<file path="config.mk">
export PLATFORM = ihp-sg13g2
export DESIGN_NAME = tmds_channel_encoder_flat
export DESIGN_NICKNAME = d
export VERILOG_FILES = /design/src/rtl/tmds_channel_encoder_if.sv /design/src/rtl/tmds_channel_encoder.sv /design/src/flat_wrapper.sv
export SDC_FILE = /design/constraint.sdc
export NUM_CORES = 1
export LEC_CHECK = 0
export ABC_AREA = 1
export BUFFER_PORTS_ARGS = -buffer_cell sg13g2_buf_2
export CAP_MARGIN = 0
export CORE_MARGIN = 30
export CORE_UTILIZATION = 53
export CTS_CLUSTER_SIZE = 7
export DETAILED_ROUTE_END_ITERATION = 6
export PLACE_DENSITY = 0.74
export SYNTH_ARGS = -nofsm -noshare
export SYNTH_HDL_FRONTEND = slang
export SYNTH_SLANG_ARGS = --single-unit
</file>
<file path="constraint.sdc">
create_clock -name sysclk -period 2.15 [get_ports sysclk]
set_input_delay 0 -clock sysclk [delete_from_list [all_inputs] [get_ports sysclk]]
set_output_delay 0 -clock sysclk [all_outputs]
set_load 0.01 [all_outputs]
</file>
<file path="src/rtl/tmds_channel_encoder_if.sv">
// Video-side bundle for one TMDS channel: pixel/control inputs toward the
// encoder and the encoded symbol plus aligned data-enable back out.
interface tmds_channel_encoder_if;
   logic       de;
   logic [7:0] din;
   logic [1:0] ctrl;
   logic [9:0] tmds;
   logic       de_out;

   // Pixel/timing generator side: drives the video stream, receives symbols.
   modport master (
      output de,
      output din,
      output ctrl,
      input  tmds,
      input  de_out
   );

   // Encoder side.
   modport slave (
      input  de,
      input  din,
      input  ctrl,
      output tmds,
      output de_out
   );
endinterface

</file>
<file path="src/rtl/tmds_channel_encoder.sv">
// Per-channel 8b/10b TMDS encoder (DVI 1.0 style).
// Stage 1 does transition minimisation, stage 2 does DC balancing with a
// running disparity counter, followed by LATENCY_ALIGN plain delay stages.
module tmds_channel_encoder #(
   parameter int unsigned LATENCY_ALIGN = 0
) (
   input  logic                 sysclk,
   input  logic                 rst,
   tmds_channel_encoder_if.slave link
);

   localparam logic [9:0] CTRL_TOKEN_00 = 10'b1101010100;
   localparam logic [9:0] CTRL_TOKEN_01 = 10'b0010101011;
   localparam logic [9:0] CTRL_TOKEN_10 = 10'b0101010100;
   localparam logic [9:0] CTRL_TOKEN_11 = 10'b1010101011;

   // Stage-2 symbol selection
   typedef enum logic [1:0] {
      MODE_CTRL,   // control period token
      MODE_BAL,    // cnt==0 or balanced q_m: polarity chosen by q_m[8]
      MODE_INV,    // invert data bits to pull disparity back toward zero
      MODE_PASS    // send data bits as-is
   } mode_t;

   // ---------------------------------------------------------------------
   // Stage 1: transition minimisation
   // ---------------------------------------------------------------------
   logic [3:0] n1d;
   logic       use_xnor;
   logic [8:0] q_m;
   logic [3:0] n1q;

   logic [8:0] q_m_r;
   logic [3:0] n1q_r;
   logic       de_r;
   logic [1:0] ctrl_r;

   // Choose XOR/XNOR chain from the input ones count and build q_m.
   always_comb begin
      n1d = '0;
      for (int unsigned i = 0; i < 8; i++) begin
         n1d = n1d + {3'b000, link.din[i]};
      end
      use_xnor = (n1d > 4'd4) || ((n1d == 4'd4) && !link.din[0]);
      q_m      = '0;
      q_m[0]   = link.din[0];
      for (int unsigned i = 1; i < 8; i++) begin
         q_m[i] = use_xnor ? ~(q_m[i-1] ^ link.din[i]) : (q_m[i-1] ^ link.din[i]);
      end
      q_m[8] = ~use_xnor;
      n1q    = '0;
      for (int unsigned i = 0; i < 8; i++) begin
         n1q = n1q + {3'b000, q_m[i]};
      end
   end

   // Stage-1 pipeline register.
   always_ff @(posedge sysclk) begin
      if (rst) begin
         q_m_r  <= '0;
         n1q_r  <= '0;
         de_r   <= 1'b0;
         ctrl_r <= '0;
      end else begin
         q_m_r  <= q_m;
         n1q_r  <= n1q;
         de_r   <= link.de;
         ctrl_r <= link.ctrl;
      end
   end

   // ---------------------------------------------------------------------
   // Stage 2: DC balance
   // ---------------------------------------------------------------------
   logic signed [4:0] cnt;
   logic signed [4:0] cnt_next;
   logic signed [5:0] cnt_ext;
   logic signed [5:0] cnt_sum;
   logic signed [5:0] n1s;
   logic signed [5:0] n0s;
   mode_t             mode;
   logic [9:0]        sym;

   // Pick the encoding mode, form the symbol and the next disparity.
   always_comb begin
      n1s     = $signed({2'b00, n1q_r});
      n0s     = 6'sd8 - n1s;
      cnt_ext = {cnt[4], cnt};
      cnt_sum = '0;
      sym     = CTRL_TOKEN_00;

      if (!de_r) begin
         mode = MODE_CTRL;
      end else if ((cnt == 5'sd0) || (n1q_r == 4'd4)) begin
         mode = MODE_BAL;
      end else if ((!cnt[4] && (n1q_r > 4'd4)) || (cnt[4] && (n1q_r < 4'd4))) begin
         mode = MODE_INV;
      end else begin
         mode = MODE_PASS;
      end

      unique case (mode)
         MODE_CTRL: begin
            unique case (ctrl_r)
               2'b00: sym = CTRL_TOKEN_00;
               2'b01: sym = CTRL_TOKEN_01;
               2'b10: sym = CTRL_TOKEN_10;
               2'b11: sym = CTRL_TOKEN_11;
            endcase
            cnt_sum = '0;
         end
         MODE_BAL: begin
            sym = {~q_m_r[8], q_m_r[8], q_m_r[8] ? q_m_r[7:0] : ~q_m_r[7:0]};
            if (q_m_r[8]) begin
               cnt_sum = cnt_ext + (n1s - n0s);
            end else begin
               cnt_sum = cnt_ext + (n0s - n1s);
            end
         end
         MODE_INV: begin
            sym     = {1'b1, q_m_r[8], ~q_m_r[7:0]};
            cnt_sum = cnt_ext + (q_m_r[8] ? 6'sd2 : 6'sd0) + (n0s - n1s);
         end
         MODE_PASS: begin
            sym     = {1'b0, q_m_r[8], q_m_r[7:0]};
            cnt_sum = cnt_ext - (q_m_r[8] ? 6'sd0 : 6'sd2) + (n1s - n0s);
         end
      endcase

      cnt_next = cnt_sum[4:0];
   end

   // Output delay line; index 0 is the stage-2 register itself.
   logic [9:0] tmds_pipe [0:LATENCY_ALIGN];
   logic       de_pipe   [0:LATENCY_ALIGN];

   // Stage-2 register: symbol, aligned data enable and running disparity.
   always_ff @(posedge sysclk) begin
      if (rst) begin
         tmds_pipe[0] <= CTRL_TOKEN_00;
         de_pipe[0]   <= 1'b0;
         cnt          <= '0;
      end else begin
         tmds_pipe[0] <= sym;
         de_pipe[0]   <= de_r;
         cnt          <= cnt_next;
      end
   end

   genvar k;
   for (k = 1; k <= LATENCY_ALIGN; k++) begin : g_align
      // Delay-matching stage, reset to the same idle token as stage 2.
      always_ff @(posedge sysclk) begin
         if (rst) begin
            tmds_pipe[k] <= CTRL_TOKEN_00;
            de_pipe[k]   <= 1'b0;
         end else begin
            tmds_pipe[k] <= tmds_pipe[k-1];
            de_pipe[k]   <= de_pipe[k-1];
         end
      end
   end

   assign link.tmds   = tmds_pipe[LATENCY_ALIGN];
   assign link.de_out = de_pipe[LATENCY_ALIGN];

endmodule

</file>
<file path="src/flat_wrapper.sv">
// flat-port wrapper written by rule: the top's interface ports become plain ports
module tmds_channel_encoder_flat 
#(
   parameter int unsigned LATENCY_ALIGN = 0
)
  (sysclk, rst, link_de, link_din, link_ctrl, link_tmds, link_de_out);
  tmds_channel_encoder_if link_i ();
  input  logic sysclk;
  input  logic rst;
  input wire logic [$bits(link_i.de)-1:0] link_de;
  input wire logic [$bits(link_i.din)-1:0] link_din;
  input wire logic [$bits(link_i.ctrl)-1:0] link_ctrl;
  output wire logic [$bits(link_i.tmds)-1:0] link_tmds;
  output wire logic [$bits(link_i.de_out)-1:0] link_de_out;
  assign link_i.de = link_de;
  assign link_i.din = link_din;
  assign link_i.ctrl = link_ctrl;
  assign link_tmds = link_i.tmds;
  assign link_de_out = link_i.de_out;
  tmds_channel_encoder #(.LATENCY_ALIGN(LATENCY_ALIGN)) u_core (.sysclk(sysclk), .rst(rst), .link(link_i));
endmodule
</file>
<file path="ihp-sg13g2_excerpts/config.mk">
# From ihp-sg13g2/config.mk (excerpt)
# A value set with ?= is a default, which the design's own settings replace.
export DONT_USE_CELLS += \
sg13g2_lgcp_1 \
sg13g2_sighold \
sg13g2_slgcp_1 \
sg13g2_dfrbp_2
export MIN_ROUTING_LAYER    ?= Metal2
export MAX_ROUTING_LAYER    ?= Metal5
</file>
<file path="ihp-sg13g2_excerpts/tech.lef">
# From ihp-sg13g2/lef/sg13g2_tech.lef (excerpt)
LAYER Metal1
  TYPE ROUTING ;
  DIRECTION HORIZONTAL ;
  PITCH 0.42 ;
  WIDTH 0.16 ;
END Metal1
LAYER Metal2
  TYPE ROUTING ;
  DIRECTION VERTICAL ;
  PITCH 0.48 ;
  WIDTH 0.20 ;
END Metal2
LAYER Metal3
  TYPE ROUTING ;
  DIRECTION HORIZONTAL ;
  PITCH 0.42 ;
  WIDTH 0.20 ;
END Metal3
LAYER Metal4
  TYPE ROUTING ;
  DIRECTION VERTICAL ;
  PITCH 0.48 ;
  WIDTH 0.20 ;
END Metal4
LAYER Metal5
  TYPE ROUTING ;
  DIRECTION HORIZONTAL ;
  PITCH 0.42 ;
  WIDTH 0.20 ;
END Metal5
# From ihp-sg13g2/lef/sg13g2_stdcell.lef (excerpt)
SITE CoreSite
  CLASS CORE ;
  SIZE 0.48 BY 3.78 ;
END CoreSite
</file>
<file path="ihp-sg13g2_excerpts/setRC.tcl">
# From ihp-sg13g2/setRC.tcl (excerpt)
# Resistance in kohm and capacitance in pF, per um of wire. Final timing uses extracted values instead.
set_layer_rc -layer Metal2 -resistance 2.53519E-03 -capacitance 1.69121E-04
set_layer_rc -layer Metal3 -resistance 1.54329E-03 -capacitance 1.82832E-04
set_layer_rc -layer Metal4 -resistance 6.31424E-04 -capacitance 1.66454E-04
set_layer_rc -layer Metal5 -resistance 6.84051E-04 -capacitance 8.57431E-05
set_wire_rc -signal -resistance 2.07259E-03 -capacitance 1.73072E-04
set_wire_rc -clock -resistance 2.48603E-03 -capacitance 1.44812E-04
</file>
<file path="ihp-sg13g2_excerpts/cells.lib">
/* Excerpt of the cell library that the flow read, with its values unchanged. Cells: for some kinds
   of gate, the type with the most total area after synthesis of run 1. Some cells of the worst
   setup path after synthesis of run 1 are included. Delay tables are given for some arcs of that
   path. Where several tables fit an arc's edges, the slowest sets its delay; tables that set no
   delay on this path are left out. The other tables are samples, cut to their first index points.
   Everything else is left out. */
/* ihp-sg13g2/lib/sg13g2_stdcell_typ_1p20V_25C.lib */
library (sg13g2_stdcell_typ_1p20V_25C) {
  delay_model : table_lookup;
  capacitive_load_unit (1,pf);
  leakage_power_unit : "1pW";
  time_unit : "1ns";
  voltage_unit : "1V";
  input_threshold_pct_fall : 50;
  input_threshold_pct_rise : 50;
  nom_temperature : 25;
  nom_voltage : 1.2;
  output_threshold_pct_fall : 50;
  output_threshold_pct_rise : 50;
  slew_lower_threshold_pct_fall : 20;
  slew_lower_threshold_pct_rise : 20;
  slew_upper_threshold_pct_fall : 80;
  slew_upper_threshold_pct_rise : 80;
  operating_conditions (sg13g2_stdcell_typ_1p20V_25C) {
    process : 1;
    temperature : 25;
    voltage : 1.2;
  }
  power_lut_template (POWER_7x7ds1) {
    variable_1 : input_transition_time;
    variable_2 : total_output_net_capacitance;
  }
  lu_table_template (TIMING_DELAY_7x7ds1) {
    variable_1 : input_net_transition;
    variable_2 : total_output_net_capacitance;
  }
  power_lut_template (passive_POWER_7x1ds1) {
    variable_1 : input_transition_time;
  }
  cell (sg13g2_a21oi_1) {
    area : 9.072;
    cell_leakage_power : 114.477;
    pin (Y) {
      direction : "output";
      function : "!((A1*A2)+B1)";
      max_capacitance : 0.3;
    }
    pin (A1) {
      direction : "input";
      capacitance : 0.00301392;
    }
    pin (A2) {
      direction : "input";
      capacitance : 0.00304949;
    }
    pin (B1) {
      direction : "input";
      capacitance : 0.00287829;
    }
  }
  cell (sg13g2_dfrbpq_1) {
    area : 48.9888;
    cell_leakage_power : 510.516;
    pin (Q) {
      direction : "output";
      function : "IQ";
      max_capacitance : 0.3;
    }
    pin (CLK) {
      direction : "input";
      capacitance : 0.00276968;
      internal_power () {
        rise_power (passive_POWER_7x1ds1) {
          index_1 ("0.0186, 0.0966, 0.174");
          values ( \
            "0.0110468, 0.0106605, 0.0106869" \
          );
        }
      }
    }
    pin (D) {
      direction : "input";
      capacitance : 0.00141962;
    }
    pin (RESET_B) {
      direction : "input";
      capacitance : 0.00508666;
    }
    ff (IQ,IQN) {
      clear : "RESET_B'";
      clocked_on : "CLK";
      next_state : "D";
    }
  }
  cell (sg13g2_nand2_2) {
    area : 10.8864;
    pin (Y) {
      direction : "output";
      function : "!(A*B)";
      max_capacitance : 0.6;
      timing () {
        related_pin : "A";
        timing_sense : negative_unate;
        timing_type : combinational;
        cell_fall (TIMING_DELAY_7x7ds1) {
          index_1 ("0.0186, 0.0966, 0.174, 0.3294, 0.6408, 1.263, 2.5074");
          index_2 ("0.001, 0.0468, 0.078, 0.1296, 0.216, 0.36, 0.6");
          values ( \
            "0.027759, 0.128487, 0.194985, 0.3049, 0.488909, 0.795165, 1.30555", \
            "0.0486642, 0.169885, 0.237191, 0.347275, 0.531201, 0.837848, 1.34838", \
            "0.0604594, 0.205843, 0.277278, 0.388975, 0.572965, 0.879277, 1.39052", \
            "0.0763355, 0.262417, 0.345925, 0.467489, 0.655471, 0.962134, 1.4726", \
            "0.099341, 0.346731, 0.452737, 0.598365, 0.809961, 1.12933, 1.64114", \
            "0.131764, 0.467953, 0.607116, 0.796369, 1.05556, 1.42464, 1.97195", \
            "0.178595, 0.631576, 0.82412, 1.07624, 1.41814, 1.88283, 2.53313" \
          );
        }
      }
    }
    pin (A) {
      direction : "input";
      capacitance : 0.00559162;
    }
    pin (B) {
      direction : "input";
      capacitance : 0.00571313;
    }
  }
  cell (sg13g2_nor2_1) {
    area : 7.2576;
    pin (Y) {
      direction : "output";
      function : "!(A+B)";
      max_capacitance : 0.3;
      timing () {
        related_pin : "B";
        timing_sense : negative_unate;
        timing_type : combinational;
        cell_rise (TIMING_DELAY_7x7ds1) {
          index_1 ("0.0186, 0.0966, 0.174, 0.3294, 0.6408, 1.263, 2.5074");
          index_2 ("0.001, 0.0234, 0.039, 0.0648, 0.108, 0.18, 0.3");
          values ( \
            "0.0354437, 0.167884, 0.257977, 0.406183, 0.654438, 1.06774, 1.75696", \
            "0.0583183, 0.203188, 0.293381, 0.442158, 0.690831, 1.10461, 1.79402", \
            "0.0706742, 0.236449, 0.327929, 0.476635, 0.725244, 1.14, 1.82824", \
            "0.0875366, 0.294866, 0.395804, 0.54924, 0.798443, 1.21217, 1.90141", \
            "0.110238, 0.382659, 0.507416, 0.682432, 0.944948, 1.36212, 2.05097", \
            "0.139966, 0.503209, 0.664244, 0.885028, 1.19355, 1.64636, 2.34522", \
            "0.178398, 0.659607, 0.878351, 1.16965, 1.5666, 2.11326, 2.89652" \
          );
        }
      }
    }
    pin (A) {
      direction : "input";
      capacitance : 0.00304068;
    }
    pin (B) {
      direction : "input";
      capacitance : 0.00291906;
    }
  }
  cell (sg13g2_xnor2_1) {
    area : 14.5152;
    cell_leakage_power : 194.767;
    pin (Y) {
      direction : "output";
      function : "!(A^B)";
      max_capacitance : 0.3;
      timing () {
        related_pin : "B";
        timing_sense : positive_unate;
        timing_type : combinational;
        when : "A";
        cell_fall (TIMING_DELAY_7x7ds1) {
          index_1 ("0.0186, 0.0966, 0.174, 0.3294, 0.6408, 1.263, 2.5074");
          index_2 ("0.001, 0.0234, 0.039, 0.0648, 0.108, 0.18, 0.3");
          values ( \
            "0.0719399, 0.16319, 0.226812, 0.332832, 0.510714, 0.807499, 1.30246", \
            "0.103958, 0.197621, 0.261463, 0.36738, 0.544958, 0.841922, 1.3369", \
            "0.124748, 0.219568, 0.283388, 0.389361, 0.566959, 0.863857, 1.35867", \
            "0.154555, 0.252014, 0.315671, 0.421833, 0.598694, 0.895938, 1.39053", \
            "0.19492, 0.296388, 0.360298, 0.466335, 0.643191, 0.939194, 1.43381", \
            "0.244924, 0.354675, 0.419307, 0.524735, 0.701758, 0.997893, 1.49123", \
            "0.304219, 0.432399, 0.497355, 0.60497, 0.782212, 1.07803, 1.5721" \
          );
        }
      }
      internal_power () {
        related_pin : "B";
        rise_power (POWER_7x7ds1) {
          index_1 ("0.0186, 0.0966, 0.174");
          index_2 ("0.001, 0.0234");
          values ( \
            "0.00795466, 0.0079216", \
            "0.00761747, 0.00777512", \
            "0.00762305, 0.00778906" \
          );
        }
      }
    }
    pin (A) {
      direction : "input";
      capacitance : 0.00562179;
    }
    pin (B) {
      direction : "input";
      capacitance : 0.00508831;
    }
  }
}
</file>
# Cells and area after synthesis of run 1, for the excerpt's cell types
# synth_cells_by_type
lib_cell	count	total_area_um2
dfrbpq_1	32	1567.6
xnor2_1	24	348.4
a21oi_1	25	226.8
nor2_1	30	217.7
nand2_2	14	152.4
other types (21)	150	1286.3
total	275	3799.3

# Slew, load and delay along the worst setup path after synthesis of run 1
# No wires, ideal clock.
# synth_launch
path_type	input to register
port_arrival_ns	0.0000
# synth_path_arcs
lib_cell	arc	edge_in_out	in_slew_ns	output_load_pF	arc_delay_ns
nand2_2	B->Y	fall->rise	0.0000	0.0118	0.0333
nand3_1	C->Y	rise->fall	0.0336	0.0109	0.1225
nand3_1	B->Y	fall->rise	0.1129	0.0122	0.1020
nand3_1	B->Y	rise->fall	0.0813	0.0086	0.1223
nand3_1	B->Y	fall->rise	0.0991	0.0060	0.0752
nand2_2	B->Y	rise->fall	0.0560	0.0108	0.0676
xnor2_1	B->Y	fall->fall	0.0472	0.0051	0.1004
xnor2_1	B->Y	fall->fall	0.0528	0.0084	0.1166
nor2_1	B->Y	fall->rise	0.0700	0.0060	0.0816
nand2_2	B->Y	rise->fall	0.0760	0.0114	0.0759
nand2_2	A->Y	fall->rise	0.0510	0.0211	0.0616
nand2_2	A->Y	rise->fall	0.0727	0.0083	0.0607
nand2_2	A->Y	fall->rise	0.0465	0.0086	0.0395
nand2_2	A->Y	rise->fall	0.0452	0.0057	0.0459
nand2_1	A->Y	fall->rise	0.0344	0.0057	0.0414
nand2b_2	B->Y	rise->fall	0.0476	0.0142	0.0667
nand2_1	A->Y	fall->rise	0.0588	0.0057	0.0493
nand2_2	A->Y	rise->fall	0.0482	0.0116	0.0607
a21oi_2	A1->Y	fall->rise	0.0511	0.0080	0.0743
xnor2_1	B->Y	rise->rise	0.0615	0.0062	0.1015
nor2b_2	B_N->Y	rise->rise	0.0870	0.0117	0.1436
nand2_2	A->Y	rise->fall	0.0709	0.0057	0.0535
nand2_1	A->Y	fall->rise	0.0390	0.0058	0.0430
nor2_2	B->Y	rise->fall	0.0420	0.0014	0.0261
# synth_path_end
t_arrival_ns	1.7651
required_time_ns	2.0311
path_slack_ns	0.2660

==> results.py, run 1 <==
metrics = {
    "outcome": {
        "status": "complete, no violations",
    },
    "placed_design": {
        "place_area_um2": 4250,
        "place_ws_ns": -0.0840,
        "place_hpwl_um": 5110,
        "gp_congestion": 0.496,
        "port-buffer-count": 23,
    },
    "run": {
        "cap_violations": 0,
    },
    "hold_path": {
        "hold_class": "input port to flip-flop",
    },
    "sta": {
        "drv_fanout": 0,
        "worst_pin_slew_ns": 0.291,
        "setup_viol": 0,
        "fin_setup_tns_ns": 0,
        "worst_hold_slack_ns": 0.0708,
        "fin_crit_ns": 2.07,
        "maxSlewViolCount": 0,
        "fmax_mhz": 483,
        "clock-skew-final_ns": 0.00220,
        "setup_slack_ns": 0.0800,
        "finalHoldViolCount": 0,
        "max_slew_margin_pct": 88.4,
        "period_share_pct": 96.3,
        "rsz0062_at_grt": "true",
    },
    "worst_setup_path": {
        "worst_setup_path_end_kind": "flip-flop",
        "critPathMaxStageDelay_ns": 0.16,
        "crit_chain": "buf_16, inv_8, nand2_2, nand3_1, nand3_1, nand3_1, nand3_1, nand2_2, xnor2_1, xnor2_1, nor2_2, nand2_2, nand3_1, nand3_1, nand2_2, nand2b_2, nand3_1, nand3_1, nand3_1, a21oi_2, nor2b_2, nand2_2, nand2_2, nor2_2",
        "cp.required_ns": 2.24,
        "worst_path_most_repeated_cell": "nand3_1",
        "path_max_fanout": 4,
        "cp_slowest_cell": "nand3_1",
        "path_class": "input port to flip-flop",
        "crit_arrival_ns": 2.16,
        "startpoint_type": "input port",
    },
    "route": {
        "drt_iter0_markers": 102,
        "via_per_inst": 5.12,
        "drt-wirelength-per-cell_um": 18.0,
        "drt_pass1_iterations": 4,
        "drcViolationCount": 0,
        "num_vias": 1828,
        "antenna_left": 0,
        "drt-total-wl_um": 6420,
    },
    "global_routing": {
        "grt_pass1_vias": 1877,
        "grt_max_degree": 9,
        "antenna_found_initial": 0,
        "grt_usage_pct": 4.17,
        "gr-total-overflow": 0,
        "grt_pass1_wl_um": 10200,
    },
    "logic_synthesis": {
        "synth_cell_types": 26,
        "ys_seq_elements": 32,
        "synthesis.area_um2": 3800,
        "synthTopCellsByArea": "dfrbpq_1, xnor2_1, a21oi_1, nand2_1, nor2_1",
        "syn_avg_cell_area_um2": 13.8,
        "synth_top_area_share_pct": 41.3,
        "synth_warnings": 1,
        "yosysSeqAreaShare_pct": 41.3,
        "syn-instance-count": 275,
        "synth_top_area_cell": "dfrbpq_1",
    },
    "clocking": {
        "htree_levels": 3,
        "cts_made_buffers": 9,
        "clockBufferDepth": 2,
        "clock-sinks": 32,
        "clk_latency_ns": 0.21,
        "path_clk_slew_ns": 0.04,
        "cts_tree": "built",
        "cts-root-buf": "buf_4",
    },
    "cells_and_area": {
        "finalInstanceArea_um2": 4670,
        "antenna_cells": 0,
        "nets": 372,
        "area_growth_pct": 22.9,
        "drive_gt1_share_pct": 19.3,
    },
    "pwr": {
        "power.total_mw": 1.92,
        "switching_share_pct": 28.9,
        "comb_power_share_pct": 36.9,
        "peakVddDrop_uv": 14000,
        "p_leak_nw": 167,
        "clkPwrFrac_pct": 14.4,
        "switchingPower_mw": 0.555,
        "powerDensity_nw_per_um2": 412,
        "seq_power_share_pct": 48.7,
        "p_int_mw": 1.37,
    },
    "floorplan": {
        "die_area_um2": 20900,
        "start_util_pct": 54.4,
        "fp.dieW_um": 145,
        "rows": 22,
        "tap-cell-count": 0,
        "core_um2": 6990,
        "die_h_um": 145,
        "io_pins": 24,
    },
}
state kept, by name, indices dropped and copies added, names as in the netlist:
signal / cells
u_core.q_m_r: 9
u_core.de_r: 1
u_core.n1q_r: 4
u_core.cnt: 5
u_core.ctrl_r: 2
u_core.tmds_pipe: 10
u_core.de_pipe: 1
worst max-delay path: cells and delay by family:
kind	cells	cell delay [ns]
buf+inv	2	0.07
compound gates	1	0.11
simple gates	19	1.71
xor+xnor	2	0.26
Yosys cell counts:
library cell  instances
inv_1                35
and2_1                3
o21ai_1              18
nand2_1              30
xor2_1                8
nor2b_2               2
a21oi_2               5
nor3_1                5
xnor2_1              24
a221oi_1              1
nand3_1              13
nand2b_2              1
inv_4                 2
nand4_1               1
tiehi                 1
dfrbpq_1             32
nand2_2              14
nor2_2                2
a21oi_1              25
nand3b_1              1
buf_4                 1
a22oi_1               2
nor2_1               30
nand2b_1             10
nor2b_1               8
buf_1                 1
kinds of logic (layout without fill, tap and decap cells):
group,after synthesis,after routing,synth area share [%]
AOI/OAI and AO/OA,51,51,13.1
xor gates and xnor gates,32,32,12.2
buffers and inverters,39,90,6.16
DFF,32,32,41.3
other,1,32,0.191
and+or+nand+nor,120,120,27.0
cell usage in the layout (no fill, tap or decap), types with 2 or more instances in the layout:
cell type / Yosys / routed
buf_4: 1 / 9
nand2_1: 30 / 22
nor3_1: 5 / 5
inv_8: 0 / 2
a21oi_1: 25 / 24
buf_1: 1 / 16
dfrbpq_1: 32 / 32
nor2_1: 30 / 28
xnor2_1: 24 / 24
dlygate4sd3_1: 0 / 5
nand2b_1: 10 / 10
and2_1: 3 / 3
a22oi_1: 2 / 2
buf_16: 0 / 2
nor2_2: 2 / 4
inv_1: 35 / 35
xor2_1: 8 / 8
nand2_2: 14 / 22
nor2b_1: 8 / 8
o21ai_1: 18 / 18
a21oi_2: 5 / 6
nand3_1: 13 / 13
tiehi: 1 / 32
buf_2: 0 / 21
nor2b_2: 2 / 2
stage by stage:
step | cells | utilization, %
final | 357 | 66.8
after global routing | 357 | 66.8
after CTS | 347 | 63.9
after detailed placement | 333 | 60.9
after global placement | 333 | 60.9
after floorplan | 306 | -
path summary, 6_finish.rpt:
path / startpoint / to / slack (ns) / cells past startpoint
setup / recovery: link_din[0] / u_core.n1q_r[2]$_SDFF_PP0_ / 0.08 / 24
hold / removal: link_din[6] / u_core.q_m_r[6]$_SDFF_PP0_ / 0.07 / 3
setup reg to reg: u_core.n1q_r[0]$_SDFF_PP0_ / u_core.tmds_pipe[0][3]$_SDFF_PP0_ / 0.31 / 12
hold reg to reg: u_core.cnt[0]$_SDFF_PP0_ / u_core.cnt[0]$_SDFF_PP0_ / 0.28 / 1
what timing repair did:
item                                   CTS  global route
setup endpoints to repair                0             4
hold buffers                             5             0
setup buffers                            0            10
gates resized for setup                  0            17
endpoints found under the hold margin    5             0
layer usage:
metal / wire length, um / GRT usage (%)
Metal2: 3500 / 10.2
Metal3: 2760 / 6.85
Metal4: 168 / 0
Metal5: 0 / 0
final cells by class:
| class | instances | area [um^2] |
|---|---|---|
| fillers | 377 | 2320 |
| multi-input cells | 203 | 2030 |
| flip-flops and latches | 32 | 1570 |
| repair buffers | 44 | 479 |
| tie cells | 32 | 232 |
| inverters | 37 | 227 |
| clock buffers | 9 | 131 |
power by group through the flow:
stage | registers (mW) | clock network, mW | logic, mW
2_1_floorplan | 0.938 | 0 | 0.547
3_3_place_gp | 0.944 | 0 | 0.642
3_5_place_dp | 0.945 | 0 | 0.661
4_1_cts | 0.937 | 0.288 | 0.671
5_1_grt | 0.942 | 0.313 | 0.793
6_report | 0.938 | 0.277 | 0.709
No activity file was read; power rests on OpenSTA's default activity.
==> run 2: changes to the inputs <==
--- a/config.mk
+++ b/config.mk
@@ -8,7 +8,6 @@
 export ABC_AREA = 1
 export BUFFER_PORTS_ARGS = -buffer_cell sg13g2_buf_2
 export CAP_MARGIN = 0
-export CORE_MARGIN = 30
 export CORE_UTILIZATION = 53
 export CTS_CLUSTER_SIZE = 7
 export DETAILED_ROUTE_END_ITERATION = 6
==> run 2 against run 1 <==
  * Clock power is essentially flat
  * Clock skew is essentially flat
  * Global-route usage grew 2.0 points
  * Sequential share of layout area grew 0.34 points
  * Cell area shrank 1.0%
  * Total power shrank 0.94%
  * Register-to-register slack lost 0.04 ns
  * Largest power group unchanged
==> results.py, run 2 (same netlist as run 1, synthesis figures left out) <==
metrics = {
    "outcome": {
        "status": "complete, no violations",
    },
    "placed_design": {
        "gp_congestion": 0.482,
        "place_hpwl_um": 4790,
        "port-buffer-count": 23,
    },
    "cells_and_area": {
        "antenna_cells": 0,
        "regMostFlops": "u_core.tmds_pipe",
        "nets": 369,
        "drive_gt1_share_pct": 17.8,
        "largest_reg_flops": 10,
        "top_regs": "u_core.tmds_pipe: 10 flops, u_core.q_m_r: 9 flops, u_core.cnt: 5 flops",
        "final_common_cell": "inv_1",
        "final_cell_mix": "inv_1, dfrbpq_1, tiehi, nor2_1, nand2_1",
        "area_growth_pct": 21.6,
    },
    "worst_setup_path": {
        "path_class": "input port to flip-flop",
        "critPathLaunch": "link_din[0]",
        "startpoint_type": "input port",
        "cp.required_ns": 2.25,
        "r2r_start": "u_core.cnt[4]$_SDFF_PP0_",
        "path_max_fanout": 4,
        "crit_arrival_ns": 2.07,
        "worst_setup_path_end_kind": "flip-flop",
    },
    "route": {
        "drcViolationCount": 0,
        "drt-total-wl_um": 6020,
        "num_vias": 1851,
        "antenna_left": 0,
        "drt-wirelength-per-cell_um": 17.0,
        "drt_pass1_iterations": 4,
        "drt_iter0_markers": 65,
        "via_per_inst": 5.23,
    },
    "sta": {
        "fin_crit_ns": 1.97,
        "fmax_mhz": 509,
        "finalHoldViolCount": 0,
        "drv_fanout": 0,
        "worst_pin_slew_ns": 0.288,
        "max_slew_margin_pct": 88.5,
        "clock-skew-final_ns": 0.00238,
        "maxSlewViolCount": 0,
        "period_share_pct": 91.5,
        "rsz0062_at_grt": "true",
        "setup_viol": 0,
        "worst_hold_slack_ns": 0.0699,
    },
    "floorplan": {
        "tap-cell-count": 0,
        "start_util_pct": 54.4,
        "io_pins": 24,
        "die_area_um2": 14300,
        "die_h_um": 120,
        "core_um2": 6990,
        "rows": 22,
        "fp.dieW_um": 120,
    },
    "clocking": {
        "htree_levels": 3,
        "clock-sinks": 32,
        "cts_tree": "built",
        "clk_latency_ns": 0.21,
        "clockBufferDepth": 2,
        "path_clk_slew_ns": 0.04,
        "cts_made_buffers": 9,
        "cts-root-buf": "buf_4",
    },
    "pwr": {
        "power.total_mw": 1.91,
        "peakVddDrop_uv": 4620,
        "p_leak_nw": 169,
        "powerDensity_nw_per_um2": 412,
    },
    "global_routing": {
        "grt_pass1_wl_um": 9820,
        "grt_usage_pct": 6.20,
        "grt_max_degree": 9,
        "gr-total-overflow": 0,
        "grt_pass1_vias": 1764,
        "antenna_found_initial": 0,
    },
    "run": {
        "cap_violations": 0,
    },
    "hold_path": {
        "hp-start": "link_din[0]",
        "hold_class": "input port to flip-flop",
    },
}
run 2: routing by layer:
metal	GRT usage (%)	vias to the layer above	wire length, um
Metal5	0	-	0
Metal4	0.267	0	194
Metal3	8.87	40	2450
Metal2	16.7	778	3380
Metal1	-	1033	-
run 2: critical path, cell delays in order:
cell	delay, ns
buf_16	0.06
inv_8	0.02
nand2_2	0.05
nand3_1	0.08
nand3_1	0.17
nand3_1	0.10
buf_1	0.10
inv_2	0.03
a21oi_2	0.07
xnor2_1	0.11
nor2b_2	0.14
nand2_1	0.06
nand2_1	0.05
nand2_2	0.06
nand3_1	0.08
nand3_1	0.14
nand2_2	0.06
nand2b_2	0.06
nand2_1	0.05
nand2_2	0.08
a21oi_2	0.09
xnor2_1	0.12
nor2b_2	0.16
nand2_2	0.07
nand2_2	0.04
nor2_2	0.03
run 2: worst paths after layout:
| check | cells past startpoint | to | slack (ns) |
|---|---|---|---|
| max | 26 | u_core.n1q_r[2]$_SDFF_PP0_ | 0.18 |
| min | 5 | u_core.q_m_r[1]$_SDFF_PP0_ | 0.07 |
| max reg2reg | 13 | u_core.tmds_pipe[0][3]$_SDFF_PP0_ | 0.27 |
| min reg2reg | 1 | u_core.cnt[0]$_SDFF_PP0_ | 0.28 |
run 2: repair_timing:
item	CTS	global route
gates resized for setup	0	11
setup buffers	0	8
hold buffers	5	0
setup endpoints to repair	0	4
endpoints found under the hold margin	9	0
run 2: power breakdown:
group / total [mW] / internal (mW) / switching [mW]
clock: 0.277 / 0.152 / 0.125
combinational: 0.692 / 0.314 / 0.378
sequential: 0.936 / 0.895 / 0.0411
run 2: per-stage QoR:
stage | util, % | instance area (um^2) | cells | TNS [ns] | setup WS [ns]
after floorplan | - | 4020 | 306 | 0 | 0.266
after global placement | 60.8 | 4250 | 332 | 0 | 0.0443
after detailed placement | 60.8 | 4250 | 332 | -0.277 | -0.0893
after CTS | 63.8 | 4460 | 346 | 0 | 0.139
after global routing | 66.2 | 4620 | 354 | -0.163 | -0.0604
final | 66.2 | 4620 | 354 | 0 | 0.184
run 2: area by class of cell:
class                      instances  area [um^2]
sequential                        32         1570
inverter                          37          229
multi-input combinational        203         2000
timing repair buffer              41          457
clock buffer                       9          131
fill                             379         2360
tie                               32          232
==> run 3: changes to the inputs <==
==> constraint.sdc (replaced) <==
create_clock -name sysclk -period 2.4 [get_ports sysclk]
set_input_delay 0 -clock sysclk [delete_from_list [all_inputs] [get_ports sysclk]]
set_output_delay 0 -clock sysclk [all_outputs]
set_load 0.01 [all_outputs]
==> run 3 against run 2 <==
  * Total power decreased by 10%
  * Cell area is 2.5% lower
  * Core utilization is 1.6 points lower
==> results.py, run 3 (same netlist as run 1, synthesis figures left out) <==
metrics = {
    "worst_setup_path": {
        "startpoint_type": "input port",
        "path_max_fanout": 5,
        "path_class": "input port to flip-flop",
        "cp_slowest_cell": "dlygate4sd2_1",
        "crit_family": "simple AND/OR/NAND/NOR gates",
        "r2r_end": "u_core.tmds_pipe[0][3]$_SDFF_PP0_",
        "worst_path_most_repeated_cell": "nand2_2",
        "r2r_cells": 13,
        "reg2reg_slack_ns": 0.54,
        "cp_num_buf_inv": 2,
        "r2r_start": "u_core.n1q_r[1]$_SDFF_PP0_",
        "worst_setup_path_end_kind": "flip-flop",
        "crit_arrival_ns": 2.22,
        "critPathMaxStageDelay_ns": 0.22,
        "cp.required_ns": 2.50,
    },
    "route": {
        "antenna_left": 0,
        "num_vias": 1768,
        "via_per_inst": 5.05,
        "drt_pass1_iterations": 4,
        "drt-total-wl_um": 5950,
        "drt-wirelength-per-cell_um": 17.0,
        "drcViolationCount": 0,
        "drt_iter0_markers": 84,
    },
    "sta": {
        "drv_fanout": 0,
        "maxSlewViolCount": 0,
        "clock-skew-final_ns": 0.00595,
        "setup_viol": 0,
        "period_share_pct": 88.4,
        "fin_crit_ns": 2.12,
        "fin_setup_tns_ns": 0,
        "rsz0062_at_grt": "false",
        "max_slew_margin_pct": 87.3,
        "fmax_mhz": 471,
        "finalHoldViolCount": 0,
        "worst_pin_slew_ns": 0.318,
    },
    "cells_and_area": {
        "regArea_um2": 1570,
        "final-instance-count-excl-fill": 350,
        "final_cell_mix": "inv_1, dfrbpq_1, tiehi, nor2_1, nand2_1",
        "n_fill_cell": 390,
        "finalInstanceArea_um2": 4510,
        "final_common_cell": "inv_1",
        "utilization_pct": 64.5,
        "multi_input_area_um2": 2010,
        "drive_gt1_share_pct": 18.0,
        "nets": 365,
        "antenna_cells": 0,
        "top_regs": "u_core.tmds_pipe: 10 flops, u_core.q_m_r: 9 flops, u_core.cnt: 5 flops",
        "area_growth_pct": 18.6,
        "largest_reg_flops": 10,
        "regMostFlops": "u_core.tmds_pipe",
    },
    "clocking": {
        "cts-root-buf": "buf_4",
        "path_clk_slew_ns": 0.04,
        "htree_levels": 3,
        "cts_tree": "built",
        "clockBufferDepth": 2,
        "clock-sinks": 32,
        "clk_latency_ns": 0.22,
        "cts_made_buffers": 9,
    },
    "floorplan": {
        "die_h_um": 120,
        "io_pins": 24,
        "tap-cell-count": 0,
        "rows": 22,
        "fp.dieW_um": 120,
        "core_um2": 6990,
        "die_area_um2": 14300,
        "start_util_pct": 54.4,
    },
    "hold_path": {
        "hold_path_depth": 3,
        "holdPathEnd": "u_core.q_m_r[6]$_SDFF_PP0_",
        "hp-start": "link_din[6]",
        "hold_class": "input port to flip-flop",
    },
    "placed_design": {
        "dp_cells": 330,
        "gp_congestion": 0.479,
        "place_area_um2": 4230,
        "place_hpwl_um": 4810,
        "port-buffer-count": 23,
    },
    "pwr": {
        "powerDensity_nw_per_um2": 379,
        "p_leak_nw": 172,
        "peakVddDrop_uv": 4150,
    },
    "global_routing": {
        "grt_usage_pct": 6.06,
        "grt_max_degree": 9,
        "antenna_found_initial": 0,
        "grt_pass1_wl_um": 9660,
        "grt_pass1_vias": 1790,
        "gr-total-overflow": 0,
    },
    "run": {
        "cap_violations": 0,
    },
    "outcome": {
        "status": "complete, no violations",
    },
}
## run 3: changes by cell type in the layout (fill, tap and decap cells not counted), sizes merged
cell	change
dlygate4sd3	-1
dlygate4sd2	+1
buf	-4
## run 3: layout make-up
| cell class | instances | area share, % |
|---|---|---|
| clock buffers | 9 | 2.90 |
| inverters | 37 | 4.71 |
| tie cells | 32 | 5.15 |
| repair buffers | 37 | 7.81 |
| multi-input cells | 203 | 44.6 |
| flip-flops and latches | 32 | 34.8 |
## run 3: routing by layer
layer | vias up | track usage [%] | wire length, um
Metal5 | - | 0 | 0
Metal1 | 1018 | - | -
Metal2 | 737 | 15.3 | 3440
Metal4 | 0 | 0 | 45
Metal3 | 13 | 9.60 | 2460
## run 3: power by group
group / internal, mW / total [mW] / switching, mW
clock: 0.137 / 0.257 / 0.121
sequential: 0.802 / 0.840 / 0.0381
combinational: 0.276 / 0.610 / 0.334
total: 1.21 / 1.71 / 0.492
## run 3: worst reg2reg max path: stages (launching register included)
cell      delay, ns
dfrbpq_1       0.23
nor2_1         0.17
nand3_1        0.12
o21ai_1        0.09
nor2_1         0.06
nand2_1        0.06
inv_1          0.08
a21oi_1        0.21
inv_1          0.14
nor2_1         0.21
inv_1          0.16
o21ai_1        0.12
a21oi_1        0.05
nor2_1         0.05
## run 3: worst max path at each step
stage | cells past startpoint | startpoint | slack [ns] | endpoint
after floorplan | 24 | link_din[1] | 0.52 | u_core.n1q_r[2]$_SDFF_PP0_
after global placement | 27 | link_din[1] | 0.23 | u_core.n1q_r[2]$_SDFF_PP0_
after detailed placement | 24 | link_din[1] | 0.16 | u_core.n1q_r[2]$_SDFF_PP0_
after CTS | 25 | link_din[0] | 0.03 | u_core.n1q_r[2]$_SDFF_PP0_
after global routing | 28 | link_din[0] | 0.02 | u_core.n1q_r[2]$_SDFF_PP0_
final | 29 | link_din[0] | 0.28 | u_core.n1q_r[2]$_SDFF_PP0_
## run 3: timing repair
item,in CTS,in global routing
hold buffers,5,0
gates resized for setup,0,7
hold endpoints to repair,9,0
setup endpoints to repair,0,4
setup buffers,0,7
## run 3: through the flow
step / hold WS, ns / worst slack, ns / power (mW)
floorplan: 0.0644 / 0.516 / 1.33
detailed placement: 0.155 / 0.158 / 1.43
global placement: 0.153 / 0.234 / 1.42
CTS: 0.0704 / 0.0291 / 1.69
finish: 0.0723 / 0.279 / 1.71
global route: 0.0781 / 0.0232 / 1.81
